Note: the PDK is modified. The flow below ran on ASAP7 with modified .lib files, in which the cells' delays, pin capacitances and power were randomly rescaled. The results are therefore not those of the original ASAP7. The other PDK files (.lef, .gds, wire RC) are unchanged.

--- src/rtl/sram_sweep_if.sv ---
// Request/response bundle for the sram_sweep storage block.
// The requester drives the master side; the memory is the slave.
interface sram_sweep_if #(
    parameter int unsigned WIDTH = 4,
    parameter int unsigned DEPTH = 4
);
    localparam int unsigned AW = $clog2(DEPTH);

    logic [AW-1:0]    Adress;
    logic [WIDTH-1:0] Din;
    logic             RW;
    logic             En;
    logic             Clr;
    logic [WIDTH-1:0] Dout;
    logic             Valid;
    logic             Busy;
    logic             Drop;

    modport master (
        output Adress, Din, RW, En, Clr,
        input  Dout, Valid, Busy, Drop
    );

    modport slave (
        input  Adress, Din, RW, En, Clr,
        output Dout, Valid, Busy, Drop
    );
endinterface

--- src/rtl/sram_sweep.sv ---
// Single-port WIDTH x DEPTH SRAM with registered read, valid strobe and a
// clear sweep that zeroes the array after reset or on command.
module sram_sweep #(
    parameter int unsigned WIDTH = 4,
    parameter int unsigned DEPTH = 4
) (
    input  logic         CLK,
    input  logic         RST,
    sram_sweep_if.slave  bus
);
    localparam int unsigned AW = $clog2(DEPTH);

    typedef enum logic {
        CLEAR = 1'b0,
        IDLE  = 1'b1
    } state_t;

    state_t           state;
    state_t           state_d;
    logic [AW-1:0]    ptr;
    logic [AW-1:0]    ptr_d;
    logic [WIDTH-1:0] dout_q;
    logic [WIDTH-1:0] dout_d;
    logic             valid_q;
    logic             valid_d;
    logic             drop_q;
    logic             drop_d;
    logic             mem_we;
    logic [AW-1:0]    mem_addr;
    logic [WIDTH-1:0] mem_wdata;
    logic [WIDTH-1:0] mem [DEPTH];

    // Control registers; array contents are cleared by the sweep, not by reset.
    always_ff @(posedge CLK or negedge RST) begin
        if (!RST) begin
            state   <= CLEAR;
            ptr     <= '0;
            dout_q  <= '0;
            valid_q <= 1'b0;
            drop_q  <= 1'b0;
        end else begin
            state   <= state_d;
            ptr     <= ptr_d;
            dout_q  <= dout_d;
            valid_q <= valid_d;
            drop_q  <= drop_d;
        end
    end

    always_ff @(posedge CLK) begin
        if (mem_we) begin
            mem[mem_addr] <= mem_wdata;
        end
    end

    // Next-state and datapath decode; sweep outranks everything, then Clr, then En.
    always_comb begin
        state_d   = state;
        ptr_d     = ptr;
        dout_d    = dout_q;
        valid_d   = 1'b0;
        drop_d    = 1'b0;
        mem_we    = 1'b0;
        mem_addr  = bus.Adress;
        mem_wdata = bus.Din;

        case (state)
            CLEAR: begin
                mem_we    = 1'b1;
                mem_addr  = ptr;
                mem_wdata = '0;
                ptr_d     = ptr + AW'(1);
                dout_d    = '0;
                drop_d    = bus.En;
                if (ptr == AW'(DEPTH - 1)) begin
                    state_d = IDLE;
                end
            end
            IDLE: begin
                if (bus.Clr) begin
                    state_d = CLEAR;
                    ptr_d   = '0;
                    dout_d  = '0;
                    drop_d  = bus.En;
                end else if (bus.En && bus.RW) begin
                    mem_we = 1'b1;
                    dout_d = '0;
                end else if (bus.En) begin
                    dout_d  = mem[bus.Adress];
                    valid_d = 1'b1;
                end
            end
            default: begin
                state_d = CLEAR;
                ptr_d   = '0;
            end
        endcase
    end

    assign bus.Dout  = dout_q;
    assign bus.Valid = valid_q;
    assign bus.Drop  = drop_q;
    assign bus.Busy  = (state == CLEAR);
endmodule

--- src/flat_wrapper.sv ---
// flat-port wrapper written by rule: the top's interface ports become plain ports
module sram_sweep_flat 
#(
    parameter int unsigned WIDTH = 4,
    parameter int unsigned DEPTH = 4
)
  (CLK, RST, bus_Adress, bus_Din, bus_RW, bus_En, bus_Clr, bus_Dout, bus_Valid, bus_Busy, bus_Drop);
  sram_sweep_if #(.WIDTH(WIDTH), .DEPTH(DEPTH)) bus_i ();
  input  logic CLK;
  input  logic RST;
  input wire logic [$bits(bus_i.Adress)-1:0] bus_Adress;
  input wire logic [$bits(bus_i.Din)-1:0] bus_Din;
  input wire logic [$bits(bus_i.RW)-1:0] bus_RW;
  input wire logic [$bits(bus_i.En)-1:0] bus_En;
  input wire logic [$bits(bus_i.Clr)-1:0] bus_Clr;
  output wire logic [$bits(bus_i.Dout)-1:0] bus_Dout;
  output wire logic [$bits(bus_i.Valid)-1:0] bus_Valid;
  output wire logic [$bits(bus_i.Busy)-1:0] bus_Busy;
  output wire logic [$bits(bus_i.Drop)-1:0] bus_Drop;
  assign bus_i.Adress = bus_Adress;
  assign bus_i.Din = bus_Din;
  assign bus_i.RW = bus_RW;
  assign bus_i.En = bus_En;
  assign bus_i.Clr = bus_Clr;
  assign bus_Dout = bus_i.Dout;
  assign bus_Valid = bus_i.Valid;
  assign bus_Busy = bus_i.Busy;
  assign bus_Drop = bus_i.Drop;
  sram_sweep #(.WIDTH(WIDTH), .DEPTH(DEPTH)) u_core (.CLK(CLK), .RST(RST), .bus(bus_i));
endmodule
--- config.mk ---
export PLATFORM = asap7
export DESIGN_NAME = sram_sweep_flat
export DESIGN_NICKNAME = d
export VERILOG_FILES = /design/src/rtl/sram_sweep_if.sv /design/src/rtl/sram_sweep.sv /design/src/flat_wrapper.sv
export SDC_FILE = /design/constraint.sdc
export NUM_CORES = 1
export LEC_CHECK = 0
export BC_NLDM_LIB_FILES = /design/modified/asap7sc7p5t_AO_RVT_FF_nldm_211120.lib /design/modified/asap7sc7p5t_INVBUF_RVT_FF_nldm_220122.lib /design/modified/asap7sc7p5t_OA_RVT_FF_nldm_211120.lib /design/modified/asap7sc7p5t_SIMPLE_RVT_FF_nldm_211120.lib /design/modified/asap7sc7p5t_SEQ_RVT_FF_nldm_220123.lib
export BUFFER_PORTS_ARGS = -buffer_cell BUFx2_ASAP7_75t_R
export CELL_PAD_IN_SITES_DETAIL_PLACEMENT = 1
export CELL_PAD_IN_SITES_GLOBAL_PLACEMENT = 1
export CORE_MARGIN = 1.5
export CORE_UTILIZATION = 30
export CORNER = BC
export CTS_BUF_LIST = BUFx8_ASAP7_75t_R BUFx16f_ASAP7_75t_R
export DETAILED_ROUTE_END_ITERATION = 8
export GPL_TIMING_DRIVEN = 0
export PLACE_DENSITY = 0.66
export SYNTH_ARGS = -nofsm -noshare
export SYNTH_HDL_FRONTEND = slang
export SYNTH_SLANG_ARGS = --single-unit
--- constraint.sdc ---
# times in ps, capacitances in fF
create_clock -name CLK -period 230 [get_ports CLK]
set_input_delay 46 -clock CLK [delete_from_list [all_inputs] [get_ports CLK]]
set_output_delay 46 -clock CLK [all_outputs]
set_load 1 [all_outputs]
--- asap7_excerpts/config.mk ---
# From asap7/config.mk (excerpt)
# The design's config.mk overrides what is set with ?=.
export DONT_USE_CELLS          = *x1p*_ASAP7* *xp*_ASAP7*
export DONT_USE_CELLS          += SDF* ICG*
export IO_PLACER_H             ?= M4
export IO_PLACER_V             ?= M5
export MIN_ROUTING_LAYER       ?= M2
export MIN_CLK_ROUTING_LAYER   ?= M4
export MAX_ROUTING_LAYER       ?= M7
--- asap7_excerpts/tech.lef ---
# From asap7/lef/asap7_tech_1x_201209.lef (excerpt)
LAYER M1
  TYPE ROUTING ;
  DIRECTION VERTICAL ;
  PITCH 0.036 ;
  WIDTH 0.018 ;
END M1
LAYER M2
  TYPE ROUTING ;
  DIRECTION HORIZONTAL ;
  WIDTH 0.018 ;
  PITCH 0.045 0.036 ;
END M2
LAYER M3
  TYPE ROUTING ;
  DIRECTION VERTICAL ;
  PITCH 0.036 ;
  WIDTH 0.018 ;
END M3
LAYER M4
  TYPE ROUTING ;
  DIRECTION HORIZONTAL ;
  PITCH 0.048 ;
  WIDTH 0.024 ;
END M4
LAYER M5
  TYPE ROUTING ;
  DIRECTION VERTICAL ;
  PITCH 0.048 ;
  WIDTH 0.024 ;
END M5
LAYER M6
  TYPE ROUTING ;
  DIRECTION HORIZONTAL ;
  PITCH 0.064 ;
  WIDTH 0.032 ;
END M6
LAYER M7
  TYPE ROUTING ;
  DIRECTION VERTICAL ;
  PITCH 0.064 ;
  WIDTH 0.032 ;
  TYPE ROUTING ;
  DIRECTION VERTICAL ;
END M7
# From asap7/lef/asap7sc7p5t_28_R_1x_220121a.lef (excerpt)
SITE asap7sc7p5t
  CLASS CORE ;
  SIZE 0.054 BY 0.270 ;
END asap7sc7p5t
--- asap7_excerpts/setRC.tcl ---
# From asap7/setRC.tcl (excerpt)
# Resistance in kohm and capacitance in fF, per um of wire. Final timing uses extracted values instead.
set_layer_rc -layer M2 -resistance 4.62311E-02 -capacitance 1.84542E-01
set_layer_rc -layer M3 -resistance 3.63251E-02 -capacitance 1.53955E-01
set_layer_rc -layer M4 -resistance 2.03083E-02 -capacitance 1.89434E-01
set_layer_rc -layer M5 -resistance 1.93005E-02 -capacitance 1.71593E-01
set_layer_rc -layer M6 -resistance 1.18619E-02 -capacitance 1.76146E-01
set_layer_rc -layer M7 -resistance 1.25311E-02 -capacitance 1.47030E-01
set_wire_rc -signal -resistance 3.23151E-02 -capacitance 1.73323E-01
set_wire_rc -clock -resistance 5.13971E-02 -capacitance 1.44549E-01
--- asap7_excerpts/modified/cells.lib ---
/* modified .lib: these are not the original PDK's values */
/* Excerpt of the modified library that the flow read. Cells: for some kinds of gate, the type with
   the most instances after synthesis (run 1). It also covers part of the worst setup path after
   layout (run 1). Delay tables are given for some arcs of that path, cut to the rows and columns
   near its slews and loads. Of an arc's conditions, only those that set its delay on the path are
   kept. Further tables are examples, with their first few index points only. All files have the
   units and conditions of the first. Other cells, attributes and tables are omitted. */
/* /design/modified/asap7sc7p5t_AO_RVT_FF_nldm_211120.lib (modified) */
library (asap7sc7p5t_AO_RVT_FF_nldm_211120) {
  delay_model : table_lookup;
  capacitive_load_unit (1,ff);
  leakage_power_unit : "1pW";
  time_unit : "1ps";
  voltage_unit : "1V";
  nom_voltage : 0.77;
  lu_table_template (delay_template_7x7_x1) {
    variable_1 : input_net_transition;
    variable_2 : total_output_net_capacitance;
  }
  cell (AO21x1_ASAP7_75t_R) {
    area : 0.08748;
    leakage_power () {
      value : 127.944;
    }
    pin (Y) {
      direction : output;
      function : "(A1 * A2) + (B)";
      max_capacitance : 46.08;
      timing () {
        related_pin : "A1";
        timing_sense : positive_unate;
        timing_type : combinational;
        cell_rise (delay_template_7x7_x1) {
          index_1 ("5, 10, 20");
          index_2 ("0.72, 1.44, 2.88");
          values ( \
            "10.3366, 12.2435, 15.659", \
            "11.0726, 12.9826, 16.3936", \
            "12.2912, 14.2362, 17.6834" \
          );
        }
      }
    }
    pin (A1) {
      direction : input;
      capacitance : 0.533207;
    }
    pin (A2) {
      direction : input;
      capacitance : 0.545389;
    }
    pin (B) {
      direction : input;
      capacitance : 0.545638;
    }
  }
}
/* /design/modified/asap7sc7p5t_INVBUF_RVT_FF_nldm_220122.lib (modified) */
library (asap7sc7p5t_INVBUF_RVT_FF_nldm_211120) {
  lu_table_template (delay_template_7x7_x1) {
    variable_1 : input_net_transition;
    variable_2 : total_output_net_capacitance;
  }
  cell (BUFx2_ASAP7_75t_R) {
    area : 0.0729;
    leakage_power () {
      value : 163.52;
    }
    pin (Y) {
      direction : output;
      function : "A";
      max_capacitance : 92.16;
    }
    pin (A) {
      direction : input;
      capacitance : 0.565501;
    }
  }
  cell (BUFx6f_ASAP7_75t_R) {
    area : 0.1458;
    pin (Y) {
      direction : output;
      function : "A";
      max_capacitance : 184.32;
      timing () {
        related_pin : "A";
        timing_sense : positive_unate;
        timing_type : combinational;
        cell_fall (delay_template_7x7_x1) {
          index_1 ("20, 40, 80");
          index_2 ("2.88, 5.76, 11.52");
          values ( \
            "15.1254, 16.6379, 19.1314", \
            "19.1863, 20.7828, 23.3919", \
            "24.8826, 26.6186, 29.4246" \
          );
        }
      }
    }
    pin (A) {
      direction : input;
      capacitance : 1.3065;
    }
  }
  cell (INVx1_ASAP7_75t_R) {
    area : 0.04374;
    leakage_power () {
      value : 62.9493;
    }
    pin (Y) {
      direction : output;
      function : "!A";
      max_capacitance : 46.08;
      timing () {
        related_pin : "A";
        timing_sense : negative_unate;
        timing_type : combinational;
        cell_rise (delay_template_7x7_x1) {
          index_1 ("5, 10");
          index_2 ("0.72, 1.44, 2.88");
          values ( \
            "4.58177, 6.32393, 9.73535", \
            "5.88563, 7.80744, 11.2035" \
          );
        }
      }
    }
    pin (A) {
      direction : input;
      capacitance : 0.670042;
    }
  }
}
/* /design/modified/asap7sc7p5t_OA_RVT_FF_nldm_211120.lib (modified) */
library (asap7sc7p5t_OA_RVT_FF_nldm_211120) {
  lu_table_template (delay_template_7x7_x1) {
    variable_1 : input_net_transition;
    variable_2 : total_output_net_capacitance;
  }
  cell (OAI21x1_ASAP7_75t_R) {
    area : 0.11664;
    leakage_power () {
      value : 208.79;
    }
    pin (Y) {
      direction : output;
      function : "(!A1 * !A2) + (!B)";
      max_capacitance : 46.08;
      timing () {
        related_pin : "B";
        timing_sense : negative_unate;
        timing_type : combinational;
        when : "(!A1 * A2)";
        cell_rise (delay_template_7x7_x1) {
          index_1 ("10, 20, 40");
          index_2 ("0.72, 1.44, 2.88");
          values ( \
            "6.4051, 7.85603, 10.2586", \
            "8.33522, 10.3087, 13.4478", \
            "10.9552, 13.6389, 17.9207" \
          );
        }
      }
    }
    pin (A1) {
      direction : input;
      capacitance : 1.17725;
    }
    pin (A2) {
      direction : input;
      capacitance : 1.02497;
    }
    pin (B) {
      direction : input;
      capacitance : 1.30995;
    }
  }
}
/* /design/modified/asap7sc7p5t_SIMPLE_RVT_FF_nldm_211120.lib (modified) */
library (asap7sc7p5t_SIMPLE_RVT_FF_nldm_250407) {
  lu_table_template (delay_template_7x7) {
    variable_1 : input_net_transition;
    variable_2 : total_output_net_capacitance;
  }
  power_lut_template (power_template_7x7) {
    variable_1 : input_transition_time;
    variable_2 : total_output_net_capacitance;
  }
  cell (AND2x2_ASAP7_75t_R) {
    area : 0.08748;
    cell_leakage_power : 215.679;
    leakage_power () {
      value : 215.679;
    }
    pin (Y) {
      direction : output;
      function : "(A * B)";
      max_capacitance : 92.16;
      internal_power () {
        related_pin : "B";
        rise_power (power_template_7x7) {
          index_1 ("5, 10");
          index_2 ("1.44, 2.88");
          values ( \
            "0.589023, 0.608693", \
            "0.580117, 0.59731" \
          );
        }
      }
    }
    pin (A) {
      direction : input;
      capacitance : 0.503319;
    }
    pin (B) {
      direction : input;
      capacitance : 0.51354;
    }
  }
  cell (AND5x2_ASAP7_75t_R) {
    area : 0.2916;
    pin (Y) {
      direction : output;
      function : "(A * B * C * D * E)";
      max_capacitance : 368.64;
      timing () {
        related_pin : "E";
        timing_sense : positive_unate;
        timing_type : combinational;
        cell_rise (delay_template_7x7) {
          index_1 ("20, 40");
          index_2 ("5.76, 11.52, 23.04");
          values ( \
            "57.6842, 71.5008, 96.0794", \
            "60.3628, 74.2053, 98.8207" \
          );
        }
      }
    }
    pin (A) {
      direction : input;
      capacitance : 0.967101;
    }
    pin (B) {
      direction : input;
      capacitance : 0.924354;
    }
    pin (C) {
      direction : input;
      capacitance : 0.952647;
    }
    pin (D) {
      direction : input;
      capacitance : 0.92301;
    }
    pin (E) {
      direction : input;
      capacitance : 0.912579;
    }
  }
  cell (NAND2x1_ASAP7_75t_R) {
    area : 0.08748;
    cell_leakage_power : 110.264;
    leakage_power () {
      value : 110.264;
    }
    pin (Y) {
      direction : output;
      function : "(!A) + (!B)";
      max_capacitance : 46.08;
      timing () {
        related_pin : "B";
        timing_sense : negative_unate;
        timing_type : combinational;
        cell_fall (delay_template_7x7) {
          index_1 ("40, 80");
          index_2 ("1.44, 2.88, 5.76");
          values ( \
            "15.9613, 22.6076, 32.9792", \
            "19.122, 28.0365, 41.9099" \
          );
        }
      }
      internal_power () {
        related_pin : "B";
        rise_power (power_template_7x7) {
          index_1 ("5, 10, 20");
          index_2 ("0.72, 1.44, 2.88");
          values ( \
            "0.173525, 0.189719, 0.204536", \
            "0.158265, 0.172315, 0.188657", \
            "0.15287, 0.161275, 0.172551" \
          );
        }
      }
    }
    pin (A) {
      direction : input;
      capacitance : 0.960292;
    }
    pin (B) {
      direction : input;
      capacitance : 0.961689;
    }
  }
  cell (NOR2x2_ASAP7_75t_R) {
    area : 0.1458;
    pin (Y) {
      direction : output;
      function : "(!A * !B)";
      max_capacitance : 92.16;
      timing () {
        related_pin : "B";
        timing_sense : negative_unate;
        timing_type : combinational;
        cell_rise (delay_template_7x7) {
          index_1 ("10, 20");
          index_2 ("2.88, 5.76, 11.52");
          values ( \
            "10.3459, 14.4764, 22.5782", \
            "13.0011, 17.8632, 26.0064" \
          );
        }
      }
    }
    pin (A) {
      direction : input;
      capacitance : 2.63539;
    }
    pin (B) {
      direction : input;
      capacitance : 2.78322;
    }
  }
  cell (NOR3x1_ASAP7_75t_R) {
    area : 0.16038;
    cell_leakage_power : 93.0945;
    leakage_power () {
      value : 93.0945;
    }
    pin (Y) {
      direction : output;
      function : "(!A * !B * !C)";
      max_capacitance : 46.08;
    }
    pin (A) {
      direction : input;
      capacitance : 1.79404;
    }
    pin (B) {
      direction : input;
      capacitance : 1.74561;
    }
    pin (C) {
      direction : input;
      capacitance : 1.6965;
    }
  }
  cell (OR2x4_ASAP7_75t_R) {
    area : 0.11664;
    cell_leakage_power : 393.266;
    leakage_power () {
      value : 393.266;
    }
    pin (Y) {
      direction : output;
      function : "(A) + (B)";
      max_capacitance : 184.32;
      timing () {
        related_pin : "A";
        timing_sense : positive_unate;
        timing_type : combinational;
        cell_rise (delay_template_7x7) {
          index_1 ("5, 10");
          index_2 ("2.88, 5.76, 11.52");
          values ( \
            "15.2114, 17.3355, 20.9224", \
            "16.4621, 18.5882, 22.1702" \
          );
        }
      }
    }
    pin (A) {
      direction : input;
      capacitance : 0.590206;
    }
    pin (B) {
      direction : input;
      capacitance : 0.589081;
    }
  }
  cell (TIEHIx1_ASAP7_75t_R) {
    area : 0.04374;
    cell_leakage_power : 1.05511;
    leakage_power () {
      value : 1.05511;
    }
    pin (H) {
      direction : output;
      function : "1";
    }
  }
}
/* /design/modified/asap7sc7p5t_SEQ_RVT_FF_nldm_220123.lib (modified) */
library (asap7sc7p5t_SEQ_RVT_FF_nldm_220123) {
  lu_table_template (delay_template_7x7) {
    variable_1 : input_net_transition;
    variable_2 : total_output_net_capacitance;
  }
  power_lut_template (passive_power_template_7x1) {
    variable_1 : input_transition_time;
  }
  cell (DFFASRHQNx1_ASAP7_75t_R) {
    area : 0.37908;
    pin (QN) {
      direction : output;
      function : "IQN";
      max_capacitance : 46.08;
      timing () {
        related_pin : "CLK";
        timing_sense : non_unate;
        timing_type : rising_edge;
        cell_fall (delay_template_7x7) {
          index_1 ("10, 20, 40");
          index_2 ("1.44, 2.88");
          values ( \
            "53.7317, 61.817", \
            "57.3106, 65.4068", \
            "62.6185, 70.703" \
          );
        }
      }
    }
    pin (CLK) {
      direction : input;
      capacitance : 0.553467;
    }
    pin (D) {
      direction : input;
      capacitance : 0.685772;
    }
    pin (RESETN) {
      direction : input;
      capacitance : 0.8832;
    }
    pin (SETN) {
      direction : input;
      capacitance : 1.28091;
    }
    ff (IQN,IQNN) {
      clear : "!SETN";
      clocked_on : "CLK";
      next_state : "!D";
      preset : "!RESETN";
    }
  }
  cell (DFFHQNx1_ASAP7_75t_R) {
    area : 0.2916;
    leakage_power () {
      value : 307.424;
    }
    pin (QN) {
      direction : output;
      function : "IQN";
      max_capacitance : 46.08;
    }
    pin (CLK) {
      direction : input;
      capacitance : 0.574211;
      internal_power () {
        when : "(!D * !QN)";
        fall_power (passive_power_template_7x1) {
          index_1 ("5, 10, 20");
          values ( \
            "0.781034, 0.774729, 0.769118" \
          );
        }
      }
    }
    pin (D) {
      direction : input;
      capacitance : 0.683485;
    }
    ff (IQN,IQNN) {
      clocked_on : "CLK";
      next_state : "!D";
    }
  }
}
The following results are with the modified .lib, not the original.
The excerpt's cells in the synthesized netlist (run 1)
Cells by type
  NAND2x1: count 22, area 1.925 sq um
  DFFHQNx1: count 16, area 4.666 sq um
  AND2x2: count 13, area 1.137 sq um
  INVx1: count 12, area 0.525 sq um
  AO21x1: count 10, area 0.875 sq um
  DFFASRHQNx1: count 9, area 3.412 sq um
  OAI21x1: count 8, area 0.933 sq um
  BUFx2: count 7, area 0.510 sq um
  NOR3x1: count 5, area 0.802 sq um
  AND5x2: count 3, area 0.875 sq um
  BUFx6f: count 2, area 0.292 sq um
  OR2x4: count 2, area 0.233 sq um
  NOR2x2: count 1, area 0.146 sq um
  TIEHIx1: count 1, area 0.044 sq um
  other types (11): count 24, area 2.610 sq um
  total: count 135, area 18.983 sq um

Cell delays on the worst setup path of the routed design (run 1)
Extracted parasitics: loads include the wires, and delays are computed at the effective capacitance, not at the whole load.
Start of the path
  kind: reg2reg
  clock arrival at the launching flip-flop: 32.5 ps
Arc by arc
  DFFASRHQNx1: pins CLK->QN, edge in and out rise->fall, input wire delay 0.0 ps, slew at the input 13.6 ps, fanout 2, output load 1.92 fF, cell delay 57.7 ps
  BUFx6f: pins A->Y, edge in and out fall->fall, input wire delay 0.1 ps, slew at the input 28.3 ps, fanout 8, output load 8.74 fF, cell delay 19.4 ps
  NOR2x2: pins B->Y, edge in and out fall->rise, input wire delay 0.7 ps, slew at the input 11.3 ps, fanout 5, output load 4.90 fF, cell delay 13.5 ps
  AND5x2: pins E->Y, edge in and out rise->rise, input wire delay 0.4 ps, slew at the input 20.4 ps, fanout 6, output load 6.50 fF, cell delay 59.2 ps
  NAND2x1: pins B->Y, edge in and out rise->fall, input wire delay 0.7 ps, slew at the input 42.5 ps, fanout 1, output load 1.53 fF, cell delay 16.5 ps
  OAI21x1: pins B->Y, edge in and out fall->rise, input wire delay 0.2 ps, slew at the input 22.1 ps, fanout 1, output load 0.80 fF, cell delay 8.8 ps
End of the path
  arrival: 209.8 ps
  data required time: 250.7 ps
  setup slack: 40.8 ps

The following results are with the modified .lib, not the original.
==> flow_summary.yaml, run 1 <==
clock_tree:
  postCtsHoldBufs: 0
  numCtsBuffers: 3
  ctsResizeCount: 0
  clk_latency_ps: 34
  cts_root_buf: "BUFx8"
  cts_htree_levels: 1
  cts.path.max_buffers: 2
  cts_tree: "done"
  post-cts-setup-buffers: 0
  clock_sinks: 25
  cts.reportedPaths.clkPinSlew_ps: 14
synth:
  ys_types: 25
  yosysTopAreaCell: "DFFHQNx1"
  synth_xor_area_frac: 0
  yosys_warnings: 1
  avgSynthCellArea_sq_um: 0.141
  synthCells: 135
  seq_area_frac_synth: 0.425
  synth.area.top_cells: "DFFHQNx1, DFFASRHQNx1, NAND2x1"
  synthAdderAreaFrac: 0
  synth_compound_area_frac: 0.174
  synth_top_area_frac: 0.246
  synthSimpleGateAreaFrac: 0.317
  synth_area_sq_um: 19.0
  ys_seq_elements: 25
  synth_comb_area_leader: "simple AND/OR/NAND/NOR gates"
run:
  max_cap_violations: 0
detailed_routing:
  viasPerCell: 5.40
  drt_wl_total_um: 359
  vias: 1188
  wl_per_cell_um: 1.63
  drc: 0
  routed-wl-m3_um: 178
  ant_nets: 0
  wl_m2_um: 152
  drtIter0Drc: 28
  dr.pass1.iters: 2
  wl_m4_um: 16
place:
  io_buffers: 15
  place_inst: 216
  routabilityCongestion: 0.505
  post-dp-hpwl_um: 301
floorplanning:
  rows: 29
  start_util: 0.305
  die_area_sq_um: 120
  ios: 18
  die_h_um: 11.0
  die_w_um: 11.0
  coreArea_sq_um: 62.2
critical_path:
  slowest_stage: "AND5x2"
  crit_family: "simple AND/OR/NAND/NOR gates"
  worstRegToRegCells: 5
  crit_cells: 5
  crit_path_end_kind: "flip-flop"
  cp.required_ps: 251
  cp_max_fo: 8
  worstSetupPathType: "reg2reg"
  start_kind: "flip-flop"
  path_cells: "BUFx6f > NOR2x2 > AND5x2 > NAND2x1 > OAI21x1"
  crit_buf_inv: 1
  cp.arrival_ps: 210
  slowest_delay_ps: 59
layout:
  stdcell_count: 220
  layout_common_cells: "BUFx2, NAND2x1, DFFHQNx1"
  antenna_cells: 0
  num-fill-cells: 352
  layout-drive-gt1-share: 0.377
  area_delta_synth_final_pct: 21.0
  post-route-util: 0.369
  fin_nets: 174
sta:
  worst_pin_slew_ps: 51.4
  grt_setup_unrepaired: "false"
  fin_hold_ws_ps: 3.55
  slew_violations: 0
  max_freq_ghz: 5.29
  fin_setup_tns_ps: 0
  relSlewSlack: 0.839
  period_share: 0.822
  hold_violations: 0
  skew_ps: 2.88
  post-route-min-period_ps: 189
  setup_violations: 0
power:
  ir_drop_mv: 5.18
  powerDensity_mw_per_mm2: 25500
  total_power_mw: 0.585
  p_leak_nw: 25.1
global_route:
  grt_overflow: 0
  grt_pass1_wl_um: 593
  grt_pass1_vias: 1264
  grtUsageTotal: 0.0379
  grt_start_max_net_pins: 17
hold_path:
  holdCritPathClass: "in2async"
outcome:
  status: "completed"
==> state kept, by name, summed over array words and instances (netlist names) <==
signal	count
u_core.mem	16
u_core.bus.Dout	4
u_core.ptr	2
u_core.bus.Drop	1
u_core.bus.Valid	1
u_core.state	1
==> power by group <==
group          internal [mW]  switching (mW)  leakage [nW]
combinational          0.101           0.107          16.8
clock                 0.0720          0.0645          1.04
sequential             0.215          0.0255          7.24
==> cells in the mapped netlist <==
| cell | n |
|---|---|
| NAND2x1 | 22 |
| DFFHQNx1 | 16 |
| AND2x2 | 13 |
| INVx1 | 12 |
| AO21x1 | 10 |
| DFFASRHQNx1 | 9 |
| OAI21x1 | 8 |
| BUFx2 | 7 |
| NOR3x1 | 5 |
| AO21x2 | 4 |
| AO32x1 | 4 |
| OA21x2 | 4 |
| AND3x1 | 3 |
| AND5x2 | 3 |
| BUFx6f | 2 |
| NOR2x1 | 2 |
| OR2x2 | 2 |
| OR2x4 | 2 |
| BUFx3 | 1 |
| BUFx4f | 1 |
| NAND3x1 | 1 |
| NOR2x2 | 1 |
| OA31x2 | 1 |
| OR3x4 | 1 |
| TIEHIx1 | 1 |
==> worst reg2reg max path, delay by kind of cell (launching register included) <==
| kind | cells | stage delay, ps |
|---|---|---|
| simple gates | 3 | 91 |
| buf+inv | 1 | 19 |
| flops | 1 | 58 |
| compound gates | 1 | 9 |
==> per-layer routing <==
metal | up-vias | GRT usage | share of wire
M1 | 484 | - | -
M4 | 14 | 0.0129 | 0.045
M5 | 0 | 0.0102 | 0.031
M3 | 29 | 0.0802 | 0.50
M7 | - | 0 | 0
M6 | 0 | 0 | 0
M2 | 661 | 0.0795 | 0.42
==> through the flow <==
step | area [sq um] | worst slack, ps
4_1_cts | 23.0 | 40.0
5_1_grt | 23.0 | 34.2
6_report | 23.0 | 40.8
3_5_place_dp | 22.1 | 40.2
3_3_place_gp | 22.1 | 41.3
2_1_floorplan | 19.3 | 44.4
==> cell families after synthesis <==
logic type | count (synthesis)
AND/OR/NAND/NOR | 55
other | 1
buffers and inverters | 23
flip-flops | 25
AO/OA/AOI/OAI | 31
==> final timing paths <==
| check | slack, ps | startpoint | endpoint |
|---|---|---|---|
| setup / recovery | 41 | u_core.state | u_core.mem[2][2] |
| hold / removal | 4 | RST | u_core.bus.Dout[1] |
| setup reg to reg | 41 | u_core.state | u_core.mem[2][2] |
| hold reg to reg | 44 | u_core.mem[1][2] | u_core.mem[1][2] |
| max in group asynchronous | 215 | RST | u_core.bus.Dout[2] |
| min in group CLK | 36 | bus_En | u_core.bus.Drop |
==> final cells by class <==
type                    count  area (sq um)  share of cell area
clock inverters             1         0.321              0.0140
inverters                  12         0.525              0.0229
multi-input cells          86          9.33               0.406
tie cells                   9         0.394              0.0171
repair buffers             15          1.09              0.0476
clock buffers               3         0.525              0.0229
flip-flops and latches     25          8.08               0.352
well taps                  58          1.69              0.0737
plain buffers              11          1.01              0.0438
(Power assumes the default switching activity.)
==> run 2: changes to the inputs <==
--- a/config.mk
+++ b/config.mk
@@ -15,7 +15,7 @@
 export CTS_BUF_LIST = BUFx8_ASAP7_75t_R BUFx16f_ASAP7_75t_R
 export DETAILED_ROUTE_END_ITERATION = 8
 export GPL_TIMING_DRIVEN = 0
-export PLACE_DENSITY = 0.66
+export PLACE_DENSITY = 0.68
 export SYNTH_ARGS = -nofsm -noshare
 export SYNTH_HDL_FRONTEND = slang
 export SYNTH_SLANG_ARGS = --single-unit
==> constraint.sdc (replaced) <==
# times in ps, capacitances in fF
create_clock -name CLK -period 160 [get_ports CLK]
set_input_delay 32 -clock CLK [delete_from_list [all_inputs] [get_ports CLK]]
set_output_delay 32 -clock CLK [all_outputs]
set_load 1 [all_outputs]
The following results are with the modified .lib, not the original.
==> flow_summary.yaml, run 2 (synthesis gave the netlist of run 1 again) <==
sta:
  grt_setup_unrepaired: "true"
  fin_ws_ps: -24.5
  setup_violations: 22
  worst_pin_slew_ps: 48.9
  relSlewSlack: 0.847
  max_freq_ghz: 5.42
  hold_violations: 0
  skew_ps: 2.44
  period_share: 1.15
  slew_violations: 0
  post-route-min-period_ps: 184
clock_tree:
  cts_tree: "done"
  cts.path.max_buffers: 2
  numCtsBuffers: 3
  clock_sinks: 25
  clk_latency_ps: 33
  cts_htree_levels: 1
  cts_root_buf: "BUFx8"
  cts.reportedPaths.clkPinSlew_ps: 13
  ctsResizeCount: 0
layout:
  antenna_cells: 0
  layout-drive-gt1-share: 0.378
  area_delta_synth_final_pct: 20.7
  regArea_sq_um: 8.08
  mostFrequentLayoutCell: "NAND2x1"
  fin_area_sq_um: 22.9
  multi_input_area_sq_um: 9.33
  layout_common_cells: "NAND2x1, BUFx2, DFFHQNx1"
  top_register: "u_core.mem"
  num-fill-cells: 371
  fin_nets: 176
  largest_register_ffs: 16
  stdcell_count: 222
place:
  routabilityCongestion: 0.488
  placed_area_sq_um: 22.2
  post-dp-hpwl_um: 302
  io_buffers: 15
  place_inst: 216
detailed_routing:
  viasPerCell: 5.36
  drtIter0Drc: 21
  drt_wl_total_um: 361
  drc: 0
  ant_nets: 0
  dr.pass1.iters: 2
  vias: 1189
  wl_per_cell_um: 1.63
power:
  ir_drop_mv: 5.71
  p_int_mw: 0.567
  p_leak_nw: 25.4
  swShare: 0.323
  clockPowerShare: 0.211
  powerDensity_mw_per_mm2: 36600
  switchingPower_mw: 0.271
  combPwrFrac: 0.378
  pwr-share-seq: 0.411
floorplanning:
  rows: 29
  die_h_um: 11.0
  ios: 18
  die_w_um: 11.0
  coreArea_sq_um: 62.2
  start_util: 0.305
  die_area_sq_um: 120
global_route:
  grt_pass1_vias: 1227
  grt_pass1_wl_um: 589
  grt_start_max_net_pins: 14
  grtUsageTotal: 0.0381
  grt_overflow: 0
critical_path:
  worstSetupPathType: "reg2reg"
  crit_path_end_kind: "flip-flop"
  start_kind: "flip-flop"
  cp.required_ps: 179
  cp_max_fo: 6
  cp.arrival_ps: 203
hold_path:
  holdCritPathClass: "in2async"
outcome:
  status: "complete, but fails checks"
  violations: "setup timing"
run:
  max_cap_violations: 0
==> run 2: cell type report <==
cell class                 instances  area share
sequential                        25       0.352
clock buffer                       3      0.0229
timing repair buffer              20      0.0655
tie                                9      0.0172
clock inverter                     1     0.00191
buffer                             8      0.0363
multi-input combinational         86       0.407
tap                               58      0.0738
inverter                          12      0.0229
==> run 2: power groups by stage <==
stage | Sequential (mW) | Clock [mW] | Combinational (mW)
finish | 0.345 | 0.177 | 0.317
global route | 0.347 | 0.186 | 0.332
CTS | 0.346 | 0.180 | 0.312
detailed placement | 0.353 | 0 | 0.305
global placement | 0.351 | 0 | 0.301
floorplan | 0.349 | 0 | 0.262
==> run 2: metal layers <==
metal	global-route usage	vias up	wire length [um]
M7	0	-	0
M3	0.0756	36	171
M2	0.0852	657	162
M1	-	488	-
M4	0.0172	8	22
M6	0	0	0
M5	0.00649	0	5
==> run 2: final timing paths <==
check,startpoint,endpoint,slack (ps),cells after the start
worst max-delay path,u_core.state,u_core.mem[2][3],-24,5
worst min register to register,u_core.mem[2][1],u_core.mem[2][1],44,1
worst max register to register,u_core.state,u_core.mem[2][3],-24,5
worst min-delay path,RST,u_core.bus.Dout[0],10,3
min in group CLK,bus_Clr,u_core.ptr[0],21,3
max in group asynchronous,RST,u_core.bus.Dout[3],137,3
==> run 2: repair_timing <==
| action | 4_1_cts | 5_1_grt |
|---|---|---|
| setup buffers | 2 | 1 |
| pin swaps | 9 | 5 |
| endpoints found under the hold margin | 9 | 9 |
| endpoints found under the setup margin | 21 | 22 |
| hold buffers | 1 | 1 |
==> run 2: critical path, cell delays in order (launching register included) <==
cell and delay, ps:
DFFASRHQNx1 59, BUFx6f 18, NOR2x2 13, AND5x2 55, NAND2x1 16, OAI21x1 9
==> run 2: metrics by stage <==
stage	setup slack, ps	total power, mW	setup TNS (ps)	util	hold WS (ps)
2_1_floorplan	-20.7	0.610	-324	-	10.4
3_3_place_gp	-24.5	0.652	-400	0.357	32.1
3_5_place_dp	-26.6	0.657	-432	0.357	32.0
4_1_cts	-23.2	0.837	-344	0.366	0.699
5_1_grt	-29.7	0.866	-486	0.369	8.65
6_report	-24.5	0.838	-356	0.369	9.91
